$ cat src/rtl/rect_fill.sv
// Rectangle-fill engine driving VRAM port A: clips a command rectangle to the
// framebuffer and writes one pixel per clock in row-major order.
`timescale 1ns/1ps
module rect_fill #(
  parameter int FB_W   = 320,
  parameter int FB_H   = 240,
  parameter int ADDR_W = 17
) (
  input  logic              write_clk,
  input  logic              reset,
  input  logic              cmd_valid,
  output logic              cmd_ready,
  input  logic [8:0]        cmd_x,
  input  logic [7:0]        cmd_y,
  input  logic [8:0]        cmd_w,
  input  logic [7:0]        cmd_h,
  input  logic [11:0]       cmd_color,
  output logic              busy,
  output logic              done,
  output logic [ADDR_W-1:0] write_addr,
  output logic [11:0]       write_data,
  output logic              write_en
);

  typedef enum logic [1:0] {
    S_IDLE,
    S_SETUP,
    S_FILL,
    S_DONE
  } state_t;

  localparam logic [ADDR_W-1:0] ROW_STEP = ADDR_W'(FB_W);
  localparam logic [ADDR_W-1:0] ONE_A    = ADDR_W'(1);
  localparam logic [9:0]        FB_W10   = 10'(FB_W);
  localparam logic [9:0]        FB_H10   = 10'(FB_H);

  state_t state_q, state_d;

  logic [8:0]        x_q, w_q;
  logic [7:0]        y_q, h_q;
  logic [11:0]       color_q;

  logic [8:0]        wc_q, col_q;
  logic [7:0]        hc_q, row_q;
  logic [ADDR_W-1:0] row_base_q;

  logic [9:0]        avail_w, avail_h, wc_calc, hc_calc;
  logic [ADDR_W-1:0] base_calc;
  logic              setup_empty, last_col, last_row;

  // NOTE: the captured command is only read after a handshake loads it, so
  // these registers carry no reset; control state below is reset.
  always_ff @(posedge write_clk) begin
    if (cmd_valid && cmd_ready) begin
      x_q     <= cmd_x;
      y_q     <= cmd_y;
      w_q     <= cmd_w;
      h_q     <= cmd_h;
      color_q <= cmd_color;
    end
  end

  // Clipping is done at 10 bits so FB_W-x and FB_H-y never wrap.
  always_comb begin
    avail_w = FB_W10 - {1'b0, x_q};
    avail_h = FB_H10 - {2'b00, y_q};
    wc_calc = 10'd0;
    hc_calc = 10'd0;
    if ({1'b0, x_q} < FB_W10)
      wc_calc = ({1'b0, w_q} < avail_w) ? {1'b0, w_q} : avail_w;
    if ({2'b00, y_q} < FB_H10)
      hc_calc = ({2'b00, h_q} < avail_h) ? {2'b00, h_q} : avail_h;
    setup_empty = (wc_calc == 10'd0) || (hc_calc == 10'd0);
  end

  generate
    if (FB_W == 320) begin : g_base_shift
      // 320*y = 256*y + 64*y, so the row base needs no multiplier.
      assign base_calc = ADDR_W'({y_q, 8'b0}) + ADDR_W'({y_q, 6'b0}) + ADDR_W'(x_q);
    end else begin : g_base_mult
      assign base_calc = ADDR_W'(y_q) * ROW_STEP + ADDR_W'(x_q);
    end
  endgenerate

  assign last_col = (col_q == wc_q - 9'd1);
  assign last_row = (row_q == hc_q - 8'd1);

  always_ff @(posedge write_clk) begin
    if (reset) state_q <= S_IDLE;
    else       state_q <= state_d;
  end

  always_comb begin
    state_d = state_q;
    case (state_q)
      S_IDLE:  if (cmd_valid && cmd_ready) state_d = S_SETUP;
      S_SETUP: state_d = setup_empty ? S_DONE : S_FILL;
      S_FILL:  if (last_col && last_row) state_d = S_DONE;
      S_DONE:  state_d = S_IDLE;
      default: state_d = S_IDLE;
    endcase
  end

  // Outputs are registered from the next state so they line up with it.
  always_ff @(posedge write_clk) begin
    if (reset) begin
      cmd_ready  <= 1'b1;
      busy       <= 1'b0;
      done       <= 1'b0;
      write_en   <= 1'b0;
      write_addr <= '0;
      write_data <= '0;
      wc_q       <= '0;
      hc_q       <= '0;
      col_q      <= '0;
      row_q      <= '0;
      row_base_q <= '0;
    end else begin
      cmd_ready <= (state_d == S_IDLE);
      busy      <= (state_d != S_IDLE);
      done      <= (state_d == S_DONE);
      write_en  <= (state_d == S_FILL);

      case (state_q)
        S_SETUP: begin
          wc_q       <= wc_calc[8:0];
          hc_q       <= hc_calc[7:0];
          col_q      <= '0;
          row_q      <= '0;
          row_base_q <= base_calc;
          if (!setup_empty) begin
            write_addr <= base_calc;
            write_data <= color_q;
          end
        end
        S_FILL: begin
          if (!last_col) begin
            col_q      <= col_q + 9'd1;
            write_addr <= row_base_q + ADDR_W'(col_q) + ONE_A;
          end else if (!last_row) begin
            col_q      <= '0;
            row_q      <= row_q + 8'd1;
            row_base_q <= row_base_q + ROW_STEP;
            write_addr <= row_base_q + ROW_STEP;
          end
        end
        default: ;
      endcase
    end
  end

endmodule

$ cat config.mk
export PLATFORM = asap7
export DESIGN_NAME = rect_fill
export DESIGN_NICKNAME = d
export VERILOG_FILES = /design/src/rtl/rect_fill.sv
export SDC_FILE = /design/constraint.sdc
export NUM_CORES = 1
export LEC_CHECK = 0
export BUFFER_PORTS_ARGS = -buffer_cell BUFx4_ASAP7_75t_R
export CAP_MARGIN = 20
export CORE_MARGIN = 1
export CORE_UTILIZATION = 67
export CORNER = BC
export CTS_BUF_LIST = BUFx8_ASAP7_75t_R
export CTS_CLUSTER_SIZE = 20
export DETAILED_ROUTE_END_ITERATION = 8
export GPL_TIMING_DRIVEN = 0
export PLACE_DENSITY_LB_ADDON = 0.1
export SYNTH_ARGS = -nofsm -noshare
export SYNTH_HDL_FRONTEND = slang
export SYNTH_SLANG_ARGS = --single-unit
$ cat constraint.sdc
# times in ps, capacitances in fF
create_clock -name write_clk -period 850 [get_ports write_clk]
set_clock_uncertainty 5 [all_clocks]
set_input_delay 42.5 -clock write_clk [delete_from_list [all_inputs] [get_ports write_clk]]
set_output_delay 42.5 -clock write_clk [all_outputs]
set_load 5 [all_outputs]
$ cat asap7_excerpts/config.mk
# From asap7/config.mk (excerpt)
# The design's config.mk overrides what is set with ?=.
export DONT_USE_CELLS          = *x1p*_ASAP7* *xp*_ASAP7*
export DONT_USE_CELLS          += SDF* ICG*
export IO_PLACER_H             ?= M4
export IO_PLACER_V             ?= M5
export MIN_ROUTING_LAYER       ?= M2
export MIN_CLK_ROUTING_LAYER   ?= M4
export MAX_ROUTING_LAYER       ?= M7
$ cat asap7_excerpts/tech.lef
# From asap7/lef/asap7_tech_1x_201209.lef (excerpt)
LAYER M1
  TYPE ROUTING ;
  DIRECTION VERTICAL ;
  PITCH 0.036 ;
  WIDTH 0.018 ;
END M1
LAYER M2
  TYPE ROUTING ;
  DIRECTION HORIZONTAL ;
  WIDTH 0.018 ;
  PITCH 0.045 0.036 ;
END M2
LAYER M3
  TYPE ROUTING ;
  DIRECTION VERTICAL ;
  PITCH 0.036 ;
  WIDTH 0.018 ;
END M3
LAYER M4
  TYPE ROUTING ;
  DIRECTION HORIZONTAL ;
  PITCH 0.048 ;
  WIDTH 0.024 ;
END M4
LAYER M5
  TYPE ROUTING ;
  DIRECTION VERTICAL ;
  PITCH 0.048 ;
  WIDTH 0.024 ;
END M5
LAYER M6
  TYPE ROUTING ;
  DIRECTION HORIZONTAL ;
  PITCH 0.064 ;
  WIDTH 0.032 ;
END M6
LAYER M7
  TYPE ROUTING ;
  DIRECTION VERTICAL ;
  PITCH 0.064 ;
  WIDTH 0.032 ;
  TYPE ROUTING ;
  DIRECTION VERTICAL ;
END M7
# From asap7/lef/asap7sc7p5t_28_R_1x_220121a.lef (excerpt)
SITE asap7sc7p5t
  CLASS CORE ;
  SIZE 0.054 BY 0.270 ;
END asap7sc7p5t
$ cat asap7_excerpts/setRC.tcl
# From asap7/setRC.tcl (excerpt)
# kohm/um and fF/um, for estimates until the routed wires are extracted.
set_layer_rc -layer M2 -resistance 4.62311E-02 -capacitance 1.84542E-01
set_layer_rc -layer M3 -resistance 3.63251E-02 -capacitance 1.53955E-01
set_layer_rc -layer M4 -resistance 2.03083E-02 -capacitance 1.89434E-01
set_layer_rc -layer M5 -resistance 1.93005E-02 -capacitance 1.71593E-01
set_layer_rc -layer M6 -resistance 1.18619E-02 -capacitance 1.76146E-01
set_layer_rc -layer M7 -resistance 1.25311E-02 -capacitance 1.47030E-01
set_wire_rc -signal -resistance 3.23151E-02 -capacitance 1.73323E-01
set_wire_rc -clock -resistance 5.13971E-02 -capacitance 1.44549E-01
$ cat asap7_excerpts/cells.lib
/* Parts of the Liberty data used for synthesis and timing (excerpt, values as in the source).
   Cells: for some kinds of gate, the type with the most total area after synthesis of the first
   run. Some cells of the worst setup path after layout of the first run are included. Some of that
   path's arcs have their delay table, in full. All files have the units and conditions of the
   first. Other cells, attributes and tables are omitted. */
/* asap7/lib/NLDM/asap7sc7p5t_AO_RVT_FF_nldm_211120.lib.gz */
library (asap7sc7p5t_AO_RVT_FF_nldm_211120) {
  delay_model : table_lookup;
  capacitive_load_unit (1,ff);
  leakage_power_unit : "1pW";
  time_unit : "1ps";
  voltage_unit : "1V";
  input_threshold_pct_fall : 50;
  input_threshold_pct_rise : 50;
  nom_temperature : 0;
  nom_voltage : 0.77;
  output_threshold_pct_fall : 50;
  output_threshold_pct_rise : 50;
  slew_lower_threshold_pct_fall : 10;
  slew_lower_threshold_pct_rise : 10;
  slew_upper_threshold_pct_fall : 90;
  slew_upper_threshold_pct_rise : 90;
  operating_conditions (PVT_0P77V_0C) {
    process : 1;
    temperature : 0;
    voltage : 0.77;
  }
  cell (AO21x1_ASAP7_75t_R) {
    area : 0.08748;
    leakage_power () {
      value : 82.0151;
    }
    pin (Y) {
      direction : output;
      function : "(A1 * A2) + (B)";
      max_capacitance : 46.08;
    }
    pin (A1) {
      direction : input;
      capacitance : 0.620008;
      rise_capacitance : 0.620008;
      fall_capacitance : 0.611597;
    }
    pin (A2) {
      direction : input;
      capacitance : 0.634173;
      rise_capacitance : 0.634173;
      fall_capacitance : 0.634001;
    }
    pin (B) {
      direction : input;
      capacitance : 0.634463;
      rise_capacitance : 0.626818;
      fall_capacitance : 0.634463;
    }
  }
}
/* asap7/lib/NLDM/asap7sc7p5t_INVBUF_RVT_FF_nldm_220122.lib.gz */
library (asap7sc7p5t_INVBUF_RVT_FF_nldm_211120) {
  lu_table_template (delay_template_7x7_x1) {
    variable_1 : input_net_transition;
    variable_2 : total_output_net_capacitance;
  }
  cell (BUFx2_ASAP7_75t_R) {
    area : 0.0729;
    pin (Y) {
      direction : output;
      function : "A";
      max_capacitance : 92.16;
      timing () {
        related_pin : "A";
        timing_sense : positive_unate;
        timing_type : combinational;
        cell_fall (delay_template_7x7_x1) {
          index_1 ("5, 10, 20, 40, 80, 160, 320");
          index_2 ("1.44, 2.88, 5.76, 11.52, 23.04, 46.08, 92.16");
          values ( \
            "13.3951, 15.6055, 19.421, 26.363, 39.8217, 66.6058, 120.096", \
            "15.033, 17.2451, 21.0313, 27.9712, 41.4448, 68.2199, 121.71", \
            "18.1586, 20.3794, 24.1683, 31.066, 44.5322, 71.325, 124.821", \
            "22.9131, 25.2633, 29.1814, 36.1697, 49.6531, 76.4239, 129.922", \
            "29.5341, 32.0679, 36.0939, 43.2757, 56.7233, 83.4518, 136.725", \
            "38.7051, 41.5085, 45.8997, 53.2235, 66.7106, 93.3994, 146.873", \
            "51.8613, 55.0698, 59.9474, 67.7138, 81.4166, 108.192, 161.789" \
          );
        }
      }
    }
    pin (A) {
      direction : input;
      capacitance : 0.577042;
      rise_capacitance : 0.577042;
      fall_capacitance : 0.576706;
    }
  }
}
/* asap7/lib/NLDM/asap7sc7p5t_SIMPLE_RVT_FF_nldm_211120.lib.gz */
library (asap7sc7p5t_SIMPLE_RVT_FF_nldm_250407) {
  lu_table_template (delay_template_7x7) {
    variable_1 : input_net_transition;
    variable_2 : total_output_net_capacitance;
  }
  cell (AND2x2_ASAP7_75t_R) {
    area : 0.08748;
    pin (Y) {
      direction : output;
      function : "(A * B)";
      max_capacitance : 92.16;
      timing () {
        related_pin : "B";
        timing_sense : positive_unate;
        timing_type : combinational;
        cell_fall (delay_template_7x7) {
          index_1 ("5, 10, 20, 40, 80, 160, 320");
          index_2 ("1.44, 2.88, 5.76, 11.52, 23.04, 46.08, 92.16");
          values ( \
            "13.9294, 16.1726, 19.993, 26.9498, 40.448, 67.2566, 120.767", \
            "15.5715, 17.8149, 21.6388, 28.6146, 42.1023, 68.8939, 122.448", \
            "18.7696, 20.9977, 24.8384, 31.8057, 45.2973, 72.1149, 125.675", \
            "23.5796, 25.9486, 29.8863, 36.932, 50.426, 77.243, 130.764", \
            "30.38, 32.9329, 37.0757, 44.2087, 57.7727, 84.57, 138.107", \
            "40.1348, 43.0062, 47.404, 54.7516, 68.3536, 95.1079, 148.678", \
            "54.5025, 57.6843, 62.6229, 70.5026, 84.3015, 110.899, 164.382" \
          );
        }
      }
    }
    pin (A) {
      direction : input;
      capacitance : 0.565527;
      rise_capacitance : 0.565527;
      fall_capacitance : 0.554236;
    }
    pin (B) {
      direction : input;
      capacitance : 0.577011;
      rise_capacitance : 0.576139;
      fall_capacitance : 0.577011;
    }
  }
  cell (NOR2x1_ASAP7_75t_R) {
    area : 0.08748;
    cell_leakage_power : 45.8729;
    leakage_power () {
      value : 45.8729;
    }
    pin (Y) {
      direction : output;
      function : "(!A * !B)";
      max_capacitance : 46.08;
    }
    pin (A) {
      direction : input;
      capacitance : 1.08944;
      rise_capacitance : 1.05275;
      fall_capacitance : 1.08944;
    }
    pin (B) {
      direction : input;
      capacitance : 1.10419;
      rise_capacitance : 1.10419;
      fall_capacitance : 1.10223;
    }
  }
  cell (XNOR2x2_ASAP7_75t_R) {
    area : 0.16038;
    cell_leakage_power : 154.365;
    leakage_power () {
      value : 154.365;
    }
    pin (Y) {
      direction : output;
      function : "(A * B) + (!A * !B)";
      max_capacitance : 92.16;
    }
    pin (A) {
      direction : input;
      capacitance : 1.08224;
      rise_capacitance : 1.07583;
      fall_capacitance : 1.08224;
    }
    pin (B) {
      direction : input;
      capacitance : 1.01434;
      rise_capacitance : 1.01434;
      fall_capacitance : 0.918217;
    }
  }
}
/* asap7/lib/NLDM/asap7sc7p5t_SEQ_RVT_FF_nldm_220123.lib */
library (asap7sc7p5t_SEQ_RVT_FF_nldm_220123) {
  cell (DFFHQNx1_ASAP7_75t_R) {
    area : 0.2916;
    leakage_power () {
      value : 150.698;
    }
    pin (QN) {
      direction : output;
      function : "IQN";
      max_capacitance : 46.08;
    }
    pin (CLK) {
      direction : input;
      capacitance : 0.52201;
      rise_capacitance : 0.517449;
      fall_capacitance : 0.52201;
    }
    pin (D) {
      direction : input;
      capacitance : 0.62135;
      rise_capacitance : 0.62135;
      fall_capacitance : 0.619256;
    }
    ff (IQN,IQNN) {
      clocked_on : "CLK";
      next_state : "!D";
    }
  }
}
# ---- Cells and area after synthesis of the first run, for the excerpt's cell types
# cell n total_area_um2
set synth_cell_usage {}
lappend synth_cell_usage {DFFHQNx1 132 38.491}
lappend synth_cell_usage {AO21x1 111 9.710}
lappend synth_cell_usage {XNOR2x2 47 7.538}
lappend synth_cell_usage {NOR2x1 56 4.899}
lappend synth_cell_usage {BUFx2 60 4.374}
lappend synth_cell_usage {AND2x2 33 2.887}
lappend synth_cell_usage {{other types (37)} 523 53.436}
lappend synth_cell_usage {total 962 121.335}

# ---- Cell delays on the worst setup path of the routed design of the first run
# With extracted wires. A load is pins plus wire; the timer also models wire resistance, so a delay can differ from the table's value at that load.
dict set report layout_launch {
  path_type {reg2reg}
  launch_clk_at_ps 48.7
}
# cell arc edges input_wire_delay_ps input_slew_ps fanout load_fF cell_delay_ps
set layout_arcs {}
lappend layout_arcs {DFFHQNx1 {CLK -> QN} {rise -> fall} 0.0 14.2 1 0.59 34.2}
lappend layout_arcs {BUFx2 {A -> Y} {fall -> fall} 0.0 11.8 8 7.24 22.9}
lappend layout_arcs {NAND2x1 {A -> Y} {fall -> rise} 0.8 22.3 1 1.84 16.4}
lappend layout_arcs {FAx1 {CI -> CON} {rise -> fall} 0.1 18.8 1 0.87 15.6}
lappend layout_arcs {INVx1 {A -> Y} {fall -> rise} 0.1 21.6 1 1.75 12.8}
lappend layout_arcs {FAx1 {CI -> CON} {rise -> fall} 0.2 16.1 2 2.00 19.6}
lappend layout_arcs {INVx1 {A -> Y} {fall -> rise} 0.1 30.7 1 1.70 14.5}
lappend layout_arcs {FAx1 {CI -> CON} {rise -> fall} 0.1 17.9 2 2.48 22.1}
lappend layout_arcs {MAJx2 {C -> Y} {fall -> fall} 0.2 34.9 1 1.15 25.7}
lappend layout_arcs {MAJx2 {C -> Y} {fall -> fall} 0.1 8.5 2 2.31 21.9}
lappend layout_arcs {MAJx2 {C -> Y} {fall -> fall} 0.2 11.7 1 1.18 20.8}
lappend layout_arcs {MAJx2 {C -> Y} {fall -> fall} 0.1 8.4 1 0.80 19.2}
lappend layout_arcs {INVx1 {A -> Y} {fall -> rise} 0.1 8.1 1 1.82 9.1}
lappend layout_arcs {FAx1 {CI -> CON} {rise -> fall} 0.1 13.3 3 2.15 19.3}
lappend layout_arcs {OR5x1 {E -> Y} {fall -> fall} 0.3 30.8 2 1.74 39.3}
lappend layout_arcs {OR4x1 {D -> Y} {fall -> fall} 0.2 17.5 2 1.73 31.1}
lappend layout_arcs {AND2x2 {B -> Y} {fall -> fall} 0.2 16.0 1 1.00 16.8}
lappend layout_arcs {XNOR2x2 {B -> Y} {fall -> fall} 0.0 6.2 1 0.71 17.5}
lappend layout_arcs {OA21x2 {A2 -> Y} {fall -> fall} 0.1 6.8 1 0.68 16.1}
lappend layout_arcs {OR5x1 {E -> Y} {fall -> fall} 0.1 6.6 1 1.41 34.8}
lappend layout_arcs {OAI21x1 {B -> Y} {fall -> rise} 0.1 15.3 1 0.65 6.5}
dict set report layout_path_end {
  arrival_ps 488.1
  t_required_ps 884.6
  slack_ps 396.5
}

==> impl_metrics.json, run 1 <==
{
  "postCtsSetupRepairBufs": 0,
  "setup_viol": 0,
  "outcome": "completed",
  "diodes": 0,
  "fin_crit_sh": 0.533,
  "post-route-min-period_ps": 453,
  "gp_congestion": 0.574,
  "synth_ff_type": "DFFHQNx1",
  "cts_root_buffer": "BUFx8",
  "drive_gt1_frac": 0.373,
  "endpoint_kind": "register",
  "synthArstFlopShare": 0,
  "grt_setup_unrepaired": "false",
  "peakVddDrop_uv": 2090,
  "row_count": 49,
  "grt_remaining_overflow": 0,
  "crit_path_start_kind": "register",
  "grt_max_degree": 17,
  "maxCapViolCount": 0,
  "viasPerCell": 7.59,
  "die_x_um": 15.5,
  "worstHoldPathType": "in2reg",
  "clock_latency_ps": 50,
  "syn_to_final_growth_pct": 13.0,
  "hold_viol": 0,
  "firstDrtPassIters": 4,
  "holdWs_ps": 3.78,
  "final_antenna_net_count": 0,
  "cts_made_buffers": 17,
  "synth_area_sq_um": 121,
  "yosys_register_bits": 132,
  "htreeDepth": 4,
  "max-slew-margin-rel": 0.770,
  "via_count": 8883,
  "clockBufferDepth": 2,
  "leakage_nw": 89.8,
  "wl_m3_um": 1200,
  "clk_pin_slew_ps": 16,
  "synth_cell_types": 43,
  "num-nets-final": 1120,
  "worstMarginPinSlew_ps": 73.5,
  "max_freq_ghz": 2.21,
  "routed_wl_um": 2420,
  "wl_per_cell_um": 2.07,
  "syn-num-nets": 1022,
  "die_area_sq_um": 239,
  "finalMaxSlewViolations": 0,
  "io_pins": 82,
  "die_y_um": 15.5,
  "ctsHoldBuffers": 0,
  "grt_pass1_vias": 7977,
  "crit_arrival_ps": 488,
  "clock_sinks": 132,
  "rrSetupSlack_ps": 397,
  "crit_required_ps": 885,
  "drt_iter0_drc": 263,
  "drt-m2-wl_um": 912,
  "syn_avg_cell_area_sq_um": 0.126,
  "fp.coreArea_sq_um": 177,
  "ys.warnings.count": 1,
  "cts_tree": "done",
  "grt_pass1_wl_um": 3900,
  "tns_ps": 0,
  "crit_fanout": 8,
  "initial_core_util": 0.685,
  "io_buffers": 79,
  "yosysSeqAreaShare": 0.317,
  "crit_type": "reg2reg",
  "grt.total_usage": 0.124,
  "cellPowerDensity_nw_per_um2": 7170,
  "cts-resized-gates": 0,
  "drc": 0,
  "dr_wl_m4_um": 275,
  "syn-instance-count": 962,
  "hpwl_um": 1850
}
power by group:
part | internal [mW] | switching, mW | total, mW
clock | 0.106 | 0.106 | 0.212
sequential | 0.294 | 0.0315 | 0.325
combinational | 0.224 | 0.222 | 0.445
layout by cell type (no fill, tap or decap), types with 3 or more instances in the layout:
cell type,instances
AND4x1,26
NAND2x1,49
BUFx4,79
OR2x2,19
AND2x2,33
FAx1,11
AO21x1,111
XNOR2x1,4
BUFx2,60
INVx1,97
AOI21x1,23
BUFx8,18
INVx6,3
OA21x2,40
BUFx3,4
BUFx6f,3
XNOR2x2,47
INVx3,3
AND3x1,46
DFFHQNx1,132
AOI211x1,22
OR4x1,20
OR5x1,9
MAJx2,10
INVx2,3
NAND3x1,5
OR3x1,28
OAI21x1,23
AO22x1,4
OA211x2,38
XOR2x2,18
OA31x2,3
NOR2x1,56
synth_stat cells (all sizes together) (2+ instances only):
library cell  number  area share
AND2              33       0.024
AND3              46       0.033
AND4              27       0.023
AND5               3      0.0043
AO21             112       0.081
AO22               4      0.0043
AO221              2      0.0024
AO31               2      0.0038
AO32               2      0.0019
AOI21             23       0.022
AOI211            22       0.032
BUF               70       0.047
DFFHQN           132        0.32
FA                11       0.019
INV               97       0.035
MAJ               10       0.011
NAND2             49       0.035
NAND3              5      0.0066
NOR2              56       0.040
NOR3               2      0.0037
OA21              40       0.034
OA211             38       0.037
OA222              2      0.0029
OA31               3      0.0054
OAI21             23       0.022
OR2               19       0.014
OR3               30       0.022
OR4               20       0.017
OR5                9      0.0087
XNOR2             51       0.068
XOR2              18       0.024
layout make-up:
cell class	instances	area, sq um
Clock inverter	14	1.66
Inverter	97	4.24
Sequential cell	132	38.5
Buffer	70	5.66
Clock buffer	18	3.15
Tap cell	98	2.86
Multi-Input combinational cell	663	72.9
Timing Repair Buffer	79	8.06
Fill cell	924	40.1
critical path: stages (launching register included):
cell      delay [ps]
DFFHQNx1          34
BUFx2             23
NAND2x1           16
FAx1              16
INVx1             13
FAx1              20
INVx1             15
FAx1              22
MAJx2             26
MAJx2             22
MAJx2             21
MAJx2             19
INVx1              9
FAx1              19
OR5x1             39
OR4x1             31
AND2x2            17
XNOR2x2           18
OA21x2            16
OR5x1             35
OAI21x1            7
metrics by stage:
step / area [sq um] / util / setup slack, ps / std cells / power, mW
after floorplan: 121 / - / 417 / 962 / 0.710
after global placement: 132 / 0.746 / 401 / 1139 / 0.771
after detailed placement: 132 / 0.746 / 400 / 1139 / 0.775
after CTS: 137 / 0.774 / 400 / 1171 / 0.981
after global routing: 137 / 0.774 / 386 / 1171 / 1.01
final: 137 / 0.774 / 397 / 1171 / 0.982
registers in the layout (all words and copies together) (netlist names):
signal	flops
write_data	12
busy	1
row_q	8
write_en	1
w_q	9
x_q	9
color_q	12
wc_q	9
col_q	9
row_base_q	17
y_q	8
write_addr	17
done	1
h_q	8
hc_q	8
cmd_ready	1
state_q	2
logic make-up after synthesis:
logic type                 Yosys count  synth area share
DFF                                132             0.317
AOI/OAI and AO/OA                  274             0.249
xor gates and xnor gates            69            0.0917
and+or+nand+nor                    299             0.231
adders and majority gates           21            0.0293
buffers and inverters              167            0.0816
final timing paths:
| path | from | end | cells after the start |
|---|---|---|---|
| setup / recovery | col_q[0] | write_addr[15] | 20 |
| hold / removal | cmd_color[4] | color_q[4] | 2 |
| setup reg to reg | col_q[0] | write_addr[15] | 20 |
| hold reg to reg | write_data[6] | write_data[6] | 1 |
layer usage:
layer  track usage  vias up  part of all wire
M5          0.0222        0             0.016
M7               0        -                 0
M4          0.0381       58              0.11
M3           0.251      574              0.49
M6               0        0                 0
M2           0.292     4773              0.38
M1               -     3478                 -
Power figures use the tool's default switching activity.
==> run 2: changes to the inputs <==
--- a/config.mk
+++ b/config.mk
@@ -8,7 +8,7 @@
 export BUFFER_PORTS_ARGS = -buffer_cell BUFx4_ASAP7_75t_R
 export CAP_MARGIN = 20
 export CORE_MARGIN = 1
-export CORE_UTILIZATION = 67
+export CORE_UTILIZATION = 62
 export CORNER = BC
 export CTS_BUF_LIST = BUFx8_ASAP7_75t_R
 export CTS_CLUSTER_SIZE = 20
==> constraint.sdc (replaced) <==
# times in ps, capacitances in fF
create_clock -name write_clk -period 440 [get_ports write_clk]
set_clock_uncertainty 5 [all_clocks]
set_input_delay 22 -clock write_clk [delete_from_list [all_inputs] [get_ports write_clk]]
set_output_delay 22 -clock write_clk [all_outputs]
set_load 5 [all_outputs]
==> impl_metrics.json, run 2 (synthesis gave the netlist of run 1 again) <==
{
  "outcome": "completed",
  "placed_cells": 1143,
  "crit_arrival_ps": 470,
  "post-route-min-period_ps": 430,
  "cpPeakStageDelay_ps": 48,
  "io_pins": 82,
  "tns_ps": 0,
  "fin_crit_sh": 0.977,
  "cts_tree": "done",
  "hpwl_um": 1830,
  "leakage_nw": 94.8,
  "grt_max_degree": 17,
  "row_count": 51,
  "peakVddDrop_uv": 3620,
  "hold_viol": 0,
  "worstHoldPathType": "in2reg",
  "clk_pin_slew_ps": 15,
  "gp_congestion": 0.572,
  "grt_pass1_wl_um": 3970,
  "drc": 0,
  "clock_latency_ps": 49,
  "die_y_um": 16.0,
  "dr_wl_m4_um": 258,
  "crit_family": "adder cells",
  "setup_viol": 0,
  "clock_sinks": 132,
  "wl_per_cell_um": 1.95,
  "wl_m3_um": 1200,
  "fp.coreArea_sq_um": 192,
  "path_depth": 19,
  "cellPowerDensity_nw_per_um2": 13300,
  "io_buffers": 79,
  "max-slew-margin-rel": 0.790,
  "worstMarginPinSlew_ps": 67.2,
  "holdWs_ps": 6.15,
  "maxCapViolCount": 0,
  "diodes": 0,
  "endpoint_kind": "register",
  "via_count": 9160,
  "grt.total_usage": 0.118,
  "die_x_um": 16.0,
  "layout_common_cells": "BUFx2, DFFHQNx1, AO21x1",
  "cts_root_buffer": "BUFx8",
  "die_area_sq_um": 256,
  "crit_required_ps": 480,
  "reg_top3": "row_base_q (17), write_addr (17)",
  "cts_made_buffers": 17,
  "drive_gt1_frac": 0.426,
  "clockBufferDepth": 2,
  "grt_pass1_vias": 8242,
  "reg2reg_depth": 19,
  "grt_setup_unrepaired": "true",
  "firstDrtPassIters": 4,
  "drt_iter0_drc": 172,
  "highest_layer": "M5",
  "instances_no_fill": 1265,
  "htreeDepth": 4,
  "viasPerCell": 7.24,
  "finalMaxSlewViolations": 0,
  "syn_to_final_growth_pct": 18.7,
  "final_antenna_net_count": 0,
  "num-nets-final": 1210,
  "routed_wl_um": 2470,
  "initial_core_util": 0.632,
  "slowest_stage": "DFFHQNx2",
  "crit_fanout": 3,
  "grt_remaining_overflow": 0,
  "crit_type": "reg2reg",
  "worstHoldPathCells": 4,
  "path_buf_inv": 3,
  "path_cells": "NAND2x2 -> FAx1 -> INVx1 -> FAx1 -> INVx1 -> FAx1 -> MAJx2 -> MAJx2 -> MAJx2 -> MAJx2 -> INVx2 -> FAx1 -> OR5x1 -> OR4x1 -> AO21x1 -> XNOR2x2 -> OAI21x1 -> OR4x1 -> OA211x2",
  "drt-m2-wl_um": 962,
  "mostFrequentLayoutCell": "BUFx2",
  "crit_path_start_kind": "register",
  "max_freq_ghz": 2.33
}
==> run 2: changes by cell type in the layout (fill, tap and decap cells not counted), sizes merged <==
cell	delta
BUF	+89
INV	+1
==> run 2: per-stage QoR <==
stage | worst slack (ps) | instance area (sq um) | util | total power, mW
after CTS | 0.297 | 144 | 0.749 | 1.92
after floorplan | 7.36 | 121 | - | 1.37
after global placement | -9.31 | 132 | 0.690 | 1.49
after global routing | -2.13 | 144 | 0.751 | 1.98
after detailed placement | -9.72 | 132 | 0.690 | 1.50
final | 10.1 | 144 | 0.751 | 1.92
==> run 2: layout make-up <==
cell class	count	area, sq um
buffer	69	5.58
clock buffer	17	2.97
clock inverter	15	1.94
fill	951	47.8
inverter	97	4.27
multi-input combinational	663	73.0
sequential	132	38.5
tap	102	2.97
timing repair buffer	170	14.8
==> run 2: worst min-delay path: stages <==
cell	delay (ps)
BUFx2	10
BUFx2	17
OR2x2	16
OAI21x1	6
==> run 2: metal layers <==
metal  track usage  up-vias
M1               -     3658
M2           0.280     4896
M3           0.236      552
M4          0.0299       54
M5          0.0267        0
M6               0        0
M7               0        -
==> run 2: where the power goes <==
| part | switching, mW | internal (mW) | total [mW] |
|---|---|---|---|
| sequential | 0.0594 | 0.567 | 0.627 |
| combinational | 0.432 | 0.446 | 0.878 |
| clock | 0.217 | 0.200 | 0.418 |
==> run 2: what timing repair did <==
item | 4_1_cts | 5_1_grt
gates resized for setup | 1 | 5
setup buffers | 3 | 5
pin swaps | 4 | 13
setup endpoints to repair | 2 | 3
hold endpoints to repair | 49 | 0
hold buffers | 83 | 0
==> run 2: path summary, 6_finish.rpt <==
kind	from	end	slack [ps]
hold reg to reg	write_data[6]	write_data[6]	35
setup reg to reg	row_base_q[0]	write_addr[16]	10
hold / removal	reset	write_addr[14]	6
setup / recovery	row_base_q[0]	write_addr[16]	10
==> run 3: changes to the inputs <==
--- a/config.mk
+++ b/config.mk
@@ -7,6 +7,7 @@
 export LEC_CHECK = 0
 export BUFFER_PORTS_ARGS = -buffer_cell BUFx4_ASAP7_75t_R
 export CAP_MARGIN = 20
+export CORE_ASPECT_RATIO = 1.1
 export CORE_MARGIN = 1
 export CORE_UTILIZATION = 62
 export CORNER = BC
==> impl_metrics.json, run 3 (synthesis gave the netlist of run 1 again) <==
{
  "diodes": 0,
  "instances_no_fill": 1273,
  "gp_congestion": 0.579,
  "finalCoreUtilization": 0.745,
  "finalMaxSlewViolations": 0,
  "clock_latency_ps": 49,
  "placed_cells": 1149,
  "cts_root_buffer": "BUFx8",
  "crit_fanout": 3,
  "slowest_stage": "DFFHQNx2",
  "layout_common_cells": "BUFx2, DFFHQNx1, AO21x1",
  "r2r-start": "row_base_q[0]",
  "die_y_um": 16.7,
  "grt.total_usage": 0.122,
  "cpPeakStageDelay_ps": 48,
  "peakVddDrop_uv": 3490,
  "crit_end": "write_addr[16]",
  "clk_pin_slew_ps": 13,
  "crit_start": "row_base_q[0]",
  "path_depth": 19,
  "cts_tree": "done",
  "setup_viol": 0,
  "n_fill_cell": 953,
  "drive_gt1_frac": 0.427,
  "post-route-min-period_ps": 431,
  "worstMarginPinSlew_ps": 68.3,
  "endpoint_kind": "register",
  "routed_wl_um": 2550,
  "path_buf_inv": 3,
  "via_count": 9264,
  "outcome": "completed",
  "syn_to_final_growth_pct": 19.0,
  "drc": 0,
  "cellPowerDensity_nw_per_um2": 13300,
  "mostFrequentLayoutCell": "BUFx2",
  "io_buffers": 79,
  "max_freq_ghz": 2.32,
  "viasPerCell": 7.28,
  "reg_top3": "row_base_q (17), write_addr (17)",
  "crit_type": "reg2reg",
  "io_pins": 82,
  "grt_max_degree": 17,
  "timing.rr.end": "write_addr[16]",
  "initial_core_util": 0.626,
  "clockBufferDepth": 2,
  "cts_made_buffers": 17,
  "die_area_sq_um": 256,
  "die_x_um": 15.3,
  "crit_arrival_ps": 471,
  "hpwl_um": 1850,
  "htreeDepth": 4,
  "grt_pass1_vias": 8375,
  "path_cells": "NAND2x2 -> FAx1 -> INVx1 -> FAx1 -> INVx1 -> FAx1 -> MAJx2 -> MAJx2 -> MAJx2 -> MAJx2 -> INVx2 -> FAx1 -> OR5x1 -> OR4x1 -> AO21x1 -> XNOR2x2 -> OAI21x1 -> OR4x1 -> OA211x2",
  "row_count": 54,
  "crit_required_ps": 480,
  "grt_pass1_wl_um": 4050,
  "max-slew-margin-rel": 0.786,
  "reg2reg_depth": 19,
  "fin_crit_sh": 0.980,
  "crit_family": "adder cells",
  "num-nets-final": 1212,
  "grt_remaining_overflow": 0,
  "final_antenna_net_count": 0,
  "tns_ps": 0,
  "dp_slack_ps": -11.3,
  "rrSetupSlack_ps": 9,
  "worstHoldPathType": "in2reg",
  "hold_viol": 0,
  "fp.coreArea_sq_um": 194,
  "leakage_nw": 95.0,
  "setup_slack_ps": 8.86,
  "maxCapViolCount": 0,
  "crit_path_start_kind": "register",
  "clock_sinks": 132,
  "grt_setup_unrepaired": "false",
  "firstDrtPassIters": 6,
  "drt_iter0_drc": 251,
  "wl_per_cell_um": 2.00
}
run 3: repair_timing:
action / CTS / global route
pin swaps: 4 / 11
hold buffers: 83 / 0
setup buffers: 2 / 7
gates resized for setup: 2 / 5
endpoints found under the hold margin: 49 / 0
setup endpoints to repair: 2 / 3
run 3: worst min-delay path by stage:
stage	from	end	slack, ps	cells past startpoint
2_1_floorplan	cmd_y[3]	y_q[3]	21	1
3_3_place_gp	write_data[8]	write_data[8]	35	1
3_5_place_dp	write_data[3]	write_data[3]	35	1
4_1_cts	cmd_x[6]	x_q[6]	5	4
5_1_grt	cmd_x[7]	x_q[7]	7	4
6_report	reset	write_addr[14]	8	4
run 3: report_power, final:
group	switching (mW)	internal (mW)
logic	0.435	0.447
clock network	0.203	0.204
registers	0.0606	0.568
run 3: worst reg2reg max path: cells and delay by family (launching register included):
kind | cells | stage delay [ps]
AOI/OAI and AO/OA | 3 | 52
xor gates and xnor gates | 1 | 21
adders and majority gates | 8 | 163
buffers and inverters | 3 | 34
DFF | 1 | 48
and+or+nand+nor | 4 | 106
run 3: metrics by stage:
step	total power [mW]	instance area, sq um	hold WS [ps]
final	1.92	144	7.83
after global routing	1.97	144	6.81
after CTS	1.91	144	5.05
after detailed placement	1.50	133	35.3
after global placement	1.49	133	35.3
after floorplan	1.37	121	20.6
run 3: layer usage:
layer	vias to the layer above	GRT usage	wire length, um
M7	-	0	0
M6	0	0	0
M5	0	0.0286	55
M4	55	0.0269	230
M3	543	0.257	1310
M2	5004	0.280	954
M1	3662	-	-
run 3: cell type report:
class | count | area, sq um | share of cell area
Multi-Input combinational cell | 663 | 73.0 | 0.506
Sequential cell | 132 | 38.5 | 0.267
Clock buffer | 18 | 3.15 | 0.0218
Tap cell | 108 | 3.15 | 0.0218
Inverter | 97 | 4.27 | 0.0296
Timing Repair Buffer | 171 | 14.9 | 0.103
Clock inverter | 14 | 1.66 | 0.0115
Buffer | 70 | 5.67 | 0.0393
